File: config.mk
export PLATFORM = asap7
export DESIGN_NAME = inst_fetch
export DESIGN_NICKNAME = d
export VERILOG_FILES = /design/src/rtl/inst_fetch.sv
export SDC_FILE = /design/constraint.sdc
export NUM_CORES = 1
export LEC_CHECK = 0
export BUFFER_PORTS_ARGS = -buffer_cell BUFx2_ASAP7_75t_R
export CAP_MARGIN = 20
export CORE_MARGIN = 1.2
export CORE_UTILIZATION = 55
export CORNER = TC
export DETAILED_ROUTE_END_ITERATION = 8
export PLACE_DENSITY = 0.8
export SYNTH_ARGS = -nofsm -noshare
export SYNTH_HDL_FRONTEND = slang
export SYNTH_SLANG_ARGS = --single-unit
File: constraint.sdc
# times in ps, capacitances in fF
create_clock -name clk -period 385 [get_ports clk]
set_input_delay 57.75 -clock clk [delete_from_list [all_inputs] [get_ports clk]]
set_output_delay 57.75 -clock clk [all_outputs]
set_load 2 [all_outputs]
File: src/rtl/inst_fetch.sv
// RV32I instruction-fetch stage: assembles a little-endian word from a byte-wide memory
// port and loads the IF/ID register. Define ICACHE_EN to add a direct-mapped one-word-line cache.
module inst_fetch #(
  parameter int ICACHE_LINES = 64
) (
  input  logic        clk,
  input  logic        rst,
  input  logic [31:0] pc_i,
  input  logic        ex_b_flag_i,
  input  logic        stall_i,
  input  logic        mem_grant_i,
  input  logic [7:0]  mem_byte_i,
  output logic        mem_req_o,
  output logic [31:0] mem_addr_o,
  output logic        stall_req_o,
  output logic [31:0] if_pc_o,
  output logic [31:0] if_inst_o,
  output logic        if_valid_o
);

  localparam logic [31:0] NOP = 32'h0000_0013;

  if ((ICACHE_LINES < 2) || ((ICACHE_LINES & (ICACHE_LINES - 1)) != 0)) begin : g_bad_lines
    $error("ICACHE_LINES must be a power of two >= 2");
  end

  typedef enum logic [1:0] {IDLE, FETCH, WAIT} state_t;

  state_t      state, state_nx;
  logic [2:0]  issue_cnt, issue_nx, recv_cnt;
  logic [31:0] fpc, word_buf, fetch_word, out_pc, out_word, hit_word;
  logic        rx_vld, done, deliver, hit, hit_park;

  // rx_vld marks that mem_byte_i carries a byte of the current fetch
  assign done       = (state == FETCH) && rx_vld && (recv_cnt == 3'd3);
  assign fetch_word = {mem_byte_i, word_buf[23:0]};

  always_comb begin
    state_nx    = state;
    issue_nx    = issue_cnt;
    mem_req_o   = 1'b0;
    mem_addr_o  = '0;
    stall_req_o = 1'b0;
    deliver     = 1'b0;
    hit_park    = 1'b0;
    out_pc      = fpc;
    out_word    = word_buf;
    if (!rst) begin
      if (ex_b_flag_i) begin
        state_nx = IDLE;
        issue_nx = '0;
      end else begin
        case (state)
          IDLE: begin
            if (hit) begin
              out_pc   = pc_i;
              out_word = hit_word;
              if (stall_i) begin
                stall_req_o = 1'b1;
                hit_park    = 1'b1;
                state_nx    = WAIT;
              end else begin
                deliver = 1'b1;
              end
            end else begin
              stall_req_o = 1'b1;
              state_nx    = FETCH;
              issue_nx    = '0;
              if (mem_grant_i) begin
                mem_req_o  = 1'b1;
                mem_addr_o = pc_i;
                issue_nx   = 3'd1;
              end
            end
          end
          FETCH: begin
            if (mem_grant_i && (issue_cnt < 3'd4)) begin
              mem_req_o  = 1'b1;
              mem_addr_o = fpc + {29'b0, issue_cnt};
              issue_nx   = issue_cnt + 3'd1;
            end
            if (done && !stall_i) begin
              deliver  = 1'b1;
              out_word = fetch_word;
              state_nx = IDLE;
            end else begin
              stall_req_o = 1'b1;
              if (done) state_nx = WAIT;
            end
          end
          WAIT: begin
            if (!stall_i) begin
              deliver  = 1'b1;
              state_nx = IDLE;
            end else begin
              stall_req_o = 1'b1;
            end
          end
          default: state_nx = IDLE;
        endcase
      end
    end
  end

  always_ff @(posedge clk) begin
    if (rst) begin
      state      <= IDLE;
      issue_cnt  <= '0;
      recv_cnt   <= '0;
      rx_vld     <= 1'b0;
      fpc        <= '0;
      word_buf   <= '0;
      if_pc_o    <= '0;
      if_inst_o  <= NOP;
      if_valid_o <= 1'b0;
    end else begin
      state     <= state_nx;
      issue_cnt <= issue_nx;
      rx_vld    <= mem_req_o;
      if (state == IDLE) fpc <= pc_i;
      if (ex_b_flag_i || done || (state != FETCH)) recv_cnt <= '0;
      else if (rx_vld)                            recv_cnt <= recv_cnt + 3'd1;
      if (hit_park)
        word_buf <= hit_word;
      else if (rx_vld && (state == FETCH) && !ex_b_flag_i)
        word_buf[{recv_cnt[1:0], 3'b000} +: 8] <= mem_byte_i;
      // a flush bubbles IF/ID even under a downstream hold
      if (ex_b_flag_i) begin
        if_valid_o <= 1'b0;
        if_inst_o  <= NOP;
      end else if (!stall_i) begin
        if (deliver) begin
          if_pc_o    <= out_pc;
          if_inst_o  <= out_word;
          if_valid_o <= 1'b1;
        end else begin
          if_inst_o  <= NOP;
          if_valid_o <= 1'b0;
        end
      end
    end
  end

`ifdef ICACHE_EN
  localparam int IDX_W = $clog2(ICACHE_LINES);
  localparam int TAG_W = 32 - IDX_W - 2;

  logic [ICACHE_LINES-1:0] c_vld;
  logic [TAG_W-1:0]        c_tag  [ICACHE_LINES];
  logic [31:0]             c_word [ICACHE_LINES];
  logic [IDX_W-1:0]        rd_idx, wr_idx;
  logic                    fill;

  assign rd_idx   = pc_i[IDX_W+1:2];
  assign wr_idx   = fpc[IDX_W+1:2];
  assign hit      = (state == IDLE) && c_vld[rd_idx] && (c_tag[rd_idx] == pc_i[31:IDX_W+2]);
  assign hit_word = c_word[rd_idx];
  assign fill     = done && !ex_b_flag_i;

  always_ff @(posedge clk) begin
    if (rst)       c_vld         <= '0;
    else if (fill) c_vld[wr_idx] <= 1'b1;
  end

  always_ff @(posedge clk) begin
    if (!rst && fill) begin
      c_tag[wr_idx]  <= fpc[31:IDX_W+2];
      c_word[wr_idx] <= fetch_word;
    end
  end
`else
  assign hit      = 1'b0;
  assign hit_word = '0;
`endif

endmodule

==> results of run 1 <==
==> worst min-delay path by stage <==
stage	cells after the start	slack (ps)	startpoint	endpoint
after floorplan	2	66	if_inst_o[2]	if_inst_o[2]
after global placement	2	68	if_inst_o[19]	if_inst_o[19]
after detailed placement	2	68	if_inst_o[23]	if_inst_o[23]
after CTS	2	4	pc_i[29]	fpc[29]
after global routing	2	1	pc_i[2]	fpc[2]
final	2	5	pc_i[22]	fpc[22]
==> registers in the layout, summed over array words and instances, names as in the netlist <==
register,cells
rx_vld,1
if_inst_o,32
if_pc_o,32
word_buf,32
state,2
recv_cnt,3
fpc,32
issue_cnt,3
if_valid_o,1
==> stage by stage <==
stage	instances	area (um2)	util [%]	total power, W
floorplan	737	96.6	-	0.000508
global placement	949	109	63.7	0.000534
detailed placement	949	109	63.7	0.000535
CTS	1002	118	69.0	0.00102
global route	1022	120	70.4	0.00104
finish	1022	120	70.4	0.00102
==> layer usage <==
metal / wire length (um) / up-vias / part of all wire [%] / GRT usage (%)
M6: 0 / 0 / 0 / 0
M4: 284 / 103 / 13 / 4.78
M7: 0 / - / 0 / 0
M3: 1120 / 625 / 50 / 22.4
M1: - / 2917 / - / -
M5: 70 / 0 / 3.1 / 2.76
M2: 767 / 4044 / 34 / 22.4
==> where the power goes <==
part | switching [W] | internal [W] | leakage, nW
combinational | 0.0000462 | 0.0000432 | 85.8
clock | 0.000195 | 0.000297 | 9.11
sequential | 0.00000657 | 0.000433 | 30.6
total | 0.000247 | 0.000773 | 126
==> cells in the final DEF, fill, tap and decap left out, types with 4 or more instances in the layout <==
master / synthesis / routed
BUFx3_ASAP7_75t_R: 3 / 90
OA21x2_ASAP7_75t_R: 19 / 19
OR4x1_ASAP7_75t_R: 10 / 9
OA211x2_ASAP7_75t_R: 108 / 108
BUFx10_ASAP7_75t_R: 0 / 20
OR3x1_ASAP7_75t_R: 18 / 17
OR2x2_ASAP7_75t_R: 17 / 17
AND2x2_ASAP7_75t_R: 47 / 46
NOR2x1_ASAP7_75t_R: 4 / 4
NAND2x1_ASAP7_75t_R: 115 / 115
AO32x1_ASAP7_75t_R: 31 / 31
BUFx6f_ASAP7_75t_R: 1 / 11
OR5x1_ASAP7_75t_R: 9 / 9
XNOR2x2_ASAP7_75t_R: 4 / 4
BUFx2_ASAP7_75t_R: 64 / 121
OAI21x1_ASAP7_75t_R: 17 / 17
INVx1_ASAP7_75t_R: 78 / 76
DFFHQNx1_ASAP7_75t_R: 138 / 135
AO21x1_ASAP7_75t_R: 7 / 7
OAI22x1_ASAP7_75t_R: 22 / 22
XOR2x2_ASAP7_75t_R: 8 / 8
AND3x1_ASAP7_75t_R: 5 / 5
==> logic make-up after synthesis <==
logic type      count (synthesis)  share of synthesized area [%]
xor+xnor                       12                           1.99
buf+inv                       146                           8.78
simple gates                  229                           21.3
compound gates                211                           26.1
flops                         138                           41.6
fa+ha+maj                       1                          0.136
==> cell type report <==
cell class	instances	area [um2]
fill	809	50.5
multi-input combinational	454	48.2
clock inverter	10	1.69
timing repair buffer	224	18.7
inverter	78	3.44
clock buffer	22	5.09
tap	96	2.80
sequential	138	40.3
==> timing repair <==
action / 4_1_cts / 5_1_grt
setup buffers: 22 / 24
resized for setup: 28 / 15
cloned: 0 / 2
setup endpoints to repair: 34 / 33
pin swaps: 15 / 20
==> results.toml, run 1 <==
[setup_path]
worst-r2r-cell-count = 7
critPathLaunch = "fpc[13]"
timing.critical_path.fanout_max = 14
path_cells = "OR4x1 -> OR5x1 -> OR3x1 -> BUFx6f -> OR4x1 -> AO32x1 -> BUFx3"
worstSetupStartpointType = "flip-flop"
timing.rr.start = "state[1]"
worst_ep_required_time_ps = 327
critical_path.n_buffers_inverters = 2
critPathMostFrequentCell = "OR4x1_ASAP7_75t_R"
cp-end-kind = "output pin"
critical-path-slowest-cell = "OR5x1_ASAP7_75t_R"
logic_depth_of_the_worst_setup_path_including_buffers = 7
critical_path_class = "flip-flop to output pin"
worst-endpoint-arrival_ps = 387
critical_path.reg2reg.endpoint = "if_pc_o[28]"
critical_path.top_delay_family = "simple AND/OR/NAND/NOR gates"
endpoint = "mem_addr_o[25]"
cpPeakStageDelay_ps = 53
setup.reg_to_reg.worst_slack_ps = 35

[cts]
clockRootBuffer = "BUFx4_ASAP7_75t_R"
clock_latency_ps = 85
tritoncts = "done"
tritoncts.num_buffers = 17
cts-htree-levels = 4
cts_buffer_depth = 2
clk_pin_slew_ps = 17
cts_num_sinks = 138
ctsHoldBuffers = 0

[floorplanning]
floorplan.die_area_um2 = 245
placeableCoreArea_um2 = 171
fp.dieH_um = 15.7
die_width_um = 15.7
fp-row-count = 48
initial_utilization_pct = 56.6
io-pin-count = 144

[synthesis]
synth.area.top_cells = "DFFHQNx1_ASAP7_75t_R 42%, OA211x2_ASAP7_75t_R 13%, NAND2x1_ASAP7_75t_R 10%, BUFx2_ASAP7_75t_R 4.8%, AND2x2_ASAP7_75t_R 4.3%"
ys_seq_elements = 138
post-synth-top-area-fraction_pct = 41.6
yosys_warnings = 1
ys.flop_type = "DFFHQNx1_ASAP7_75t_R"
postSynthAreaPerCell_um2 = 0.131
synth.largest_area_cell = "DFFHQNx1_ASAP7_75t_R"
synth_top_cells_by_count = "138 x DFFHQNx1_ASAP7_75t_R, 115 x NAND2x1_ASAP7_75t_R, 108 x OA211x2_ASAP7_75t_R"
syn-cell-area_um2 = 96.6
postSynthCellCount = 737
synth_cell_types = 29
synthesis.nets = 782
synth_sequential_area_ratio_pct = 41.6
synthMostInstantiatedCell = "DFFHQNx1_ASAP7_75t_R"
async_reset_ff_share_pct = 0

[timing]
finalCriticalPeriod_ps = 445
post-route-period-util_pct = 116
tightest_slew_ps = 153
setup-tns-final_ps = -960
finClkSkew_ps = 5.39
finalHoldViolCount = 0
maxClockFrequency_mhz = 2250
setup_viol = 27
hold_ws_ps = 5.47
report.final.slew_viol_count = 0
maxSlewHeadroom_pct = 52.1
unrepaired_setup_endpoints_after_global_routing = "true"
setup_ws_ps = -60.2

[final_layout]
finalNetCount = 958
syn2layout_area_growth_pct = 24.4
num_antenna_cells = 0
layout-drive-gt1-share_pct = 51.1

[grt]
maximum_number_of_pins_on_one_net_before_global_route_repair = 66
grt_pass1_wl_um = 3440
grt_pass1_vias = 6903
gr-usage-all-layers_pct = 10.8
overflow = 0

[placed_design]
finalWeightedCongestion = 0.564
final_hpwl_from_detailed_placement_um = 1520
worst_case_setup_slack_after_placement_ps = 18.5
port_buffers = 143

[route]
routedWlPerCell_um = 2.19
first_iter_violations = 238
dr.pass1.iters = 6
vias = 7689
drcViolationCount = 0
finalWirelength_um = 2240
final_ant_viol_nets = 0
viasPerCell = 7.52

[power_and_ir_drop]
worst_ir_drop_vdd_mv = 3.42
power.density_mw_per_mm2 = 8490
p_leak_nw = 126

[hold_path]
hp-class = "primary input to flip-flop"

[flow_run]
timing.max_cap.violations = 0

[outcome]
failed_checks = "setup timing"
status = "finished with violations"
Power figures use the tool's default switching activity.
==> run 2: changes to the inputs <==
--- a/config.mk
+++ b/config.mk
@@ -8,10 +8,10 @@
 export BUFFER_PORTS_ARGS = -buffer_cell BUFx2_ASAP7_75t_R
 export CAP_MARGIN = 20
 export CORE_MARGIN = 1.2
-export CORE_UTILIZATION = 55
+export CORE_UTILIZATION = 50
 export CORNER = TC
 export DETAILED_ROUTE_END_ITERATION = 8
-export PLACE_DENSITY = 0.8
+export PLACE_DENSITY = 0.74
 export SYNTH_ARGS = -nofsm -noshare
 export SYNTH_HDL_FRONTEND = slang
 export SYNTH_SLANG_ARGS = --single-unit
==> run 2 against run 1 <==
The run still ends with setup timing unresolved. Count of clock-buffer cells in the layout increased by 1. Flip-flop and latch count did not move. Utilization decreased by 6.2 points. Global-route usage shrank 0.70 points. Fmax barely moved. Clock power fell by 6.7%. First-iteration DRC count down 27%. Sequential power hardly changed. Design area down 0.36%. Total power shrank 3.2%. Worst hold slack improved by 1.4 ps. Sequential share of layout area is 0.11 points higher. Largest power group unchanged.
==> results.toml, run 2 (synthesis gave the netlist of run 1 again) <==
[cts]
clock_latency_ps = 83
tritoncts.num_buffers = 17
tritoncts = "done"
cts_buffer_depth = 2
cts_num_sinks = 138
cts-htree-levels = 4
ctsHoldBuffers = 0
clockRootBuffer = "BUFx4_ASAP7_75t_R"
clk_pin_slew_ps = 17

[power_and_ir_drop]
p_leak_nw = 126
power.density_mw_per_mm2 = 8250
worst_ir_drop_vdd_mv = 3.67

[placed_design]
port_buffers = 143
worst_case_setup_slack_after_placement_ps = 6.91
finalWeightedCongestion = 0.569
place_area_um2 = 109
final_hpwl_from_detailed_placement_um = 1540

[timing]
finalHoldViolCount = 0
setup_ws_ps = -59.8
setup_viol = 28
finClkSkew_ps = 5.85
unrepaired_setup_endpoints_after_global_routing = "true"
report.final.slew_viol_count = 0
maxClockFrequency_mhz = 2250
tightest_slew_ps = 146
maxSlewHeadroom_pct = 54.5
setup-tns-final_ps = -939
finalCriticalPeriod_ps = 445
post-route-period-util_pct = 116

[floorplanning]
io-pin-count = 144
fp-row-count = 50
die_width_um = 16.3
initial_utilization_pct = 51.8
floorplan.die_area_um2 = 266
fp.dieH_um = 16.3
placeableCoreArea_um2 = 187

[setup_path]
critical_path.reg2reg.endpoint = "if_valid_o"
cpPeakStageDelay_ps = 60
worst-endpoint-arrival_ps = 387
setup.reg_to_reg.worst_slack_ps = 24
critPathMostFrequentCell = "OR4x1_ASAP7_75t_R"
timing.rr.start = "state[1]"
cp-end-kind = "output pin"
critical_path_class = "flip-flop to output pin"
timing.critical_path.fanout_max = 7
critical-path-slowest-cell = "OR5x1_ASAP7_75t_R"
worst_ep_required_time_ps = 327
path_cells = "OR4x1 -> OR5x1 -> OR3x2 -> OR4x1 -> AO32x1 -> BUFx3"
worst-r2r-cell-count = 7
worstSetupStartpointType = "flip-flop"

[outcome]
status = "finished with violations"
failed_checks = "setup timing"

[grt]
grt.m4_usage_pct = 3.88
m3_usage_pct = 20.1
grt_pass1_wl_um = 3500
overflow = 0
gr-usage-all-layers_pct = 10.1
grt_pass1_vias = 6957
grt_use_m2_pct = 22.2
most_congested_layer_reported_by_global_routing = "M2"
maximum_number_of_pins_on_one_net_before_global_route_repair = 66

[route]
routedWlPerCell_um = 2.17
finalWirelength_um = 2240
first_iter_violations = 174
final_ant_viol_nets = 0
vias = 7543
dr.pass1.iters = 4
drcViolationCount = 0
viasPerCell = 7.32

[final_layout]
num_antenna_cells = 0
final_area_um2 = 120
final_cell_mix = "136 x DFFHQNx1_ASAP7_75t_R, 115 x NAND2x1_ASAP7_75t_R, 115 x BUFx2_ASAP7_75t_R, 108 x OA211x2_ASAP7_75t_R, 99 x BUFx3_ASAP7_75t_R"
syn2layout_area_growth_pct = 24.0
layout_commonest_cell = "DFFHQNx1_ASAP7_75t_R"
fillCellCount = 967
layout-drive-gt1-share_pct = 51.0
finalNetCount = 962

[flow_run]
timing.max_cap.violations = 0

[hold_path]
worst_hold_path_startpoint = "pc_i[13]"
timing.hold.worst_endpoint = "fpc[13]"
hp-class = "primary input to flip-flop"
hold_path_depth = 2
==> run 2: metal layers <==
metal  wire length, um  share of wire, %  vias to the layer above
M1                   -                 -                     2928
M2                 804                36                     3995
M3                1080                48                      541
M4                 279                12                       79
M5                  72               3.2                        0
M6                   0                 0                        0
M7                   0                 0                        -
==> run 2: layout make-up <==
class	instances	area [um2]	area share (%)
clock buffers	23	4.80	4.00
clock inverters	9	1.08	0.900
inverters	78	3.43	2.86
multi-input cells	455	48.2	40.2
flip-flops and latches	138	40.3	33.6
well taps	100	2.92	2.43
repair buffers	227	19.1	16.0
==> run 2: critical path: cells and delay by family, from the launching register on <==
kind | cells | cell delay [ps]
flip-flops | 1 | 55
AO/OA/AOI/OAI | 1 | 30
AND/OR/NAND/NOR | 4 | 195
buffers and inverters | 1 | 21
==> run 2: worst max-delay path by stage <==
| stage | depth (start not counted) | endpoint | start | slack [ps] |
|---|---|---|---|---|
| after detailed placement | 6 | mem_addr_o[25] | fpc[13] | 7 |
| after global routing | 6 | mem_addr_o[25] | fpc[10] | -69 |
| after floorplan | 6 | mem_addr_o[31] | fpc[20] | 17 |
| final | 6 | mem_addr_o[25] | fpc[10] | -60 |
| after global placement | 6 | mem_addr_o[25] | fpc[13] | 8 |
| after CTS | 6 | mem_addr_o[25] | fpc[10] | -60 |
==> run 2: where the power goes <==
part           switching [W]  internal, W   total, W
sequential        0.00000618     0.000434   0.000440
clock               0.000186     0.000273   0.000459
combinational      0.0000461    0.0000435  0.0000897
==> run 2: through the flow <==
step           cells  total power (W)  hold slack [ps]  utilization, %
2_1_floorplan    737         0.000508             66.4               -
3_3_place_gp     957         0.000535             68.4            58.5
3_5_place_dp     957         0.000536             68.6            58.5
4_1_cts         1008         0.000987             5.43            63.0
5_1_grt         1030          0.00101             2.54            64.2
6_report        1030         0.000989             6.84            64.2
==> run 2: repair_timing <==
action | 4_1_cts | 5_1_grt
gates cloned | 1 | 1
gates resized for setup | 40 | 13
setup buffers | 18 | 23
pin swaps | 36 | 35
endpoints found under the setup margin | 33 | 33
==> run 3: changes to the inputs <==
--- a/config.mk
+++ b/config.mk
@@ -11,7 +11,7 @@
 export CORE_UTILIZATION = 50
 export CORNER = TC
 export DETAILED_ROUTE_END_ITERATION = 8
-export PLACE_DENSITY = 0.74
+export PLACE_DENSITY = 0.77
 export SYNTH_ARGS = -nofsm -noshare
 export SYNTH_HDL_FRONTEND = slang
 export SYNTH_SLANG_ARGS = --single-unit
==> constraint.sdc (replaced) <==
# times in ps, capacitances in fF
create_clock -name clk -period 388 [get_ports clk]
set_input_delay 58.2 -clock clk [delete_from_list [all_inputs] [get_ports clk]]
set_output_delay 58.2 -clock clk [all_outputs]
set_load 2 [all_outputs]
==> run 3 against run 2 <==
The run still ends with setup timing unresolved. Total power up 0.23%. Via count fell by 0.34%. Design area is 0.77% higher. Worst setup slack better by 7.7 ps. Clock skew down 0.97 ps. Wire length barely moved. Register-to-register slack gained 34 ps. First-iteration DRC count grew 17%. Worst hold slack worse by 0.81 ps. Sequential share of layout area fell by 0.26 points. Combinational power decreased by 1%. Largest cell class unchanged. Highest routed layer unchanged.
==> results.toml, run 3 (synthesis gave the netlist of run 1 again) <==
[grt]
overflow = 0
grt_pass1_wl_um = 3510
maximum_number_of_pins_on_one_net_before_global_route_repair = 66
grt_pass1_vias = 7025
gr-usage-all-layers_pct = 10.2

[setup_path]
critical_path.top_delay_family = "simple AND/OR/NAND/NOR gates"
worst-endpoint-arrival_ps = 382
cpPeakStageDelay_ps = 54
critPathMostFrequentCell = "BUFx3_ASAP7_75t_R"
worst_ep_required_time_ps = 330
cp-end-kind = "output pin"
worstSetupStartpointType = "flip-flop"
path_cells = "OR4x1 -> OR5x1 -> BUFx3 -> OR3x2 -> OR2x2 -> AO32x1 -> BUFx3"
critical_path.n_buffers_inverters = 2
critical_path_class = "flip-flop to output pin"
critical-path-slowest-cell = "DFFHQNx1_ASAP7_75t_R"
timing.critical_path.fanout_max = 6
setup.reg_to_reg.worst_slack_ps = 58

[power_and_ir_drop]
int_power_w = 0.000737
power.combinational.fraction_pct = 9.0
power.density_mw_per_mm2 = 8210
netSwitchingFraction_pct = 25.6
p_leak_nw = 126
pwr-share-seq_pct = 44.0
share_clk_of_total_power_pct = 47.0
net-switching-power_w = 0.000254
worst_ir_drop_vdd_mv = 3.27

[timing]
maxClockFrequency_mhz = 2270
post-route-period-util_pct = 113
report.final.slew_viol_count = 0
tightest_slew_ps = 182
finalCriticalPeriod_ps = 440
maxSlewHeadroom_pct = 43.0
finClkSkew_ps = 4.88
unrepaired_setup_endpoints_after_global_routing = "true"
hold_ws_ps = 6.04
setup_viol = 26
finalHoldViolCount = 0
setup_ws_ps = -52.1

[route]
viasPerCell = 7.31
drcViolationCount = 0
first_iter_violations = 203
vias = 7517
dr.pass1.iters = 4
finalWirelength_um = 2240
routedWlPerCell_um = 2.18
final_ant_viol_nets = 0

[placed_design]
finalWeightedCongestion = 0.565
port_buffers = 143
final_hpwl_from_detailed_placement_um = 1560
place_area_um2 = 109

[flow_run]
timing.max_cap.violations = 0

[floorplanning]
initial_utilization_pct = 51.8
placeableCoreArea_um2 = 187
floorplan.die_area_um2 = 266
fp.dieH_um = 16.3
die_width_um = 16.3
io-pin-count = 144
fp-row-count = 50

[final_layout]
num_antenna_cells = 0
multiInputGateArea_um2 = 48.2
final_area_um2 = 121
seqCellArea_um2 = 40.3
layout-drive-gt1-share_pct = 50.9
syn2layout_area_growth_pct = 24.9
layout_commonest_cell = "DFFHQNx1_ASAP7_75t_R"
finalNetCount = 961
final_cell_mix = "136 x DFFHQNx1_ASAP7_75t_R, 115 x NAND2x1_ASAP7_75t_R, 113 x BUFx2_ASAP7_75t_R, 108 x OA211x2_ASAP7_75t_R, 97 x BUFx3_ASAP7_75t_R"
fillCellCount = 914

[hold_path]
hp-class = "primary input to flip-flop"

[cts]
cts-htree-levels = 4
tritoncts = "done"
tritoncts.num_buffers = 17
ctsHoldBuffers = 0
cts_buffer_depth = 2
cts_num_sinks = 138
clk_pin_slew_ps = 17
clockRootBuffer = "BUFx4_ASAP7_75t_R"
clock_latency_ps = 84

[outcome]
status = "finished with violations"
failed_checks = "setup timing"
run 3: what timing repair did:
action,4_1_cts,5_1_grt
setup endpoints to repair,33,33
cloned,2,0
setup buffers,21,16
resized for setup,40,14
pin swaps,49,25
run 3: worst paths after layout:
kind	from	endpoint	depth (start not counted)
worst min-delay path	pc_i[22]	fpc[22]	2
worst min register to register	word_buf[0]	if_inst_o[0]	2
worst max-delay path	fpc[13]	mem_addr_o[23]	7
worst max register to register	rx_vld	if_valid_o	7
run 3: power by group through the flow:
stage / Clock, W / Sequential (W) / Combinational, W
finish: 0.000466 / 0.000436 / 0.0000887
global route: 0.000482 / 0.000435 / 0.0000924
CTS: 0.000468 / 0.000436 / 0.0000846
detailed placement: 0 / 0.000450 / 0.0000819
global placement: 0 / 0.000450 / 0.0000813
floorplan: 0 / 0.000452 / 0.0000524
run 3: layer usage:
| layer | wire length (um) | part of all wire [%] | global-route usage, % |
|---|---|---|---|
| M4 | 291 | 13 | 3.97 |
| M3 | 1100 | 49 | 20.8 |
| M2 | 767 | 34 | 21.9 |
| M6 | 0 | 0 | 0 |
| M5 | 81 | 3.6 | 2.93 |
| M7 | 0 | 0 | 0 |
run 3: cell type report:
class                      instances  area share, %
clock buffer                      20           3.68
clock inverter                    12           2.02
sequential                       138           33.4
inverter                          78           2.84
timing repair buffer             226           15.8
tap                              100           2.42
multi-input combinational        455           39.9
run 3: worst reg2reg max path: cells and delay by family, from the launching register on:
kind	cells	stage delay [ps]
AOI/OAI and AO/OA	2	94
buffers and inverters	2	83
and+or+nand+nor	3	77
DFF	1	63
run 3: per-stage QoR:
stage / utilization, % / worst slack, ps / cells / setup TNS [ps] / power, W
4_1_cts: 63.8 / -51.7 / 1014 / -805 / 0.000988
6_report: 64.7 / -52.1 / 1029 / -847 / 0.000991
5_1_grt: 64.7 / -62.4 / 1029 / -1140 / 0.00101
3_3_place_gp: 58.5 / 12.1 / 959 / 0 / 0.000531
3_5_place_dp: 58.5 / 9.27 / 959 / 0 / 0.000532
2_1_floorplan: - / 19.3 / 737 / 0 / 0.000505
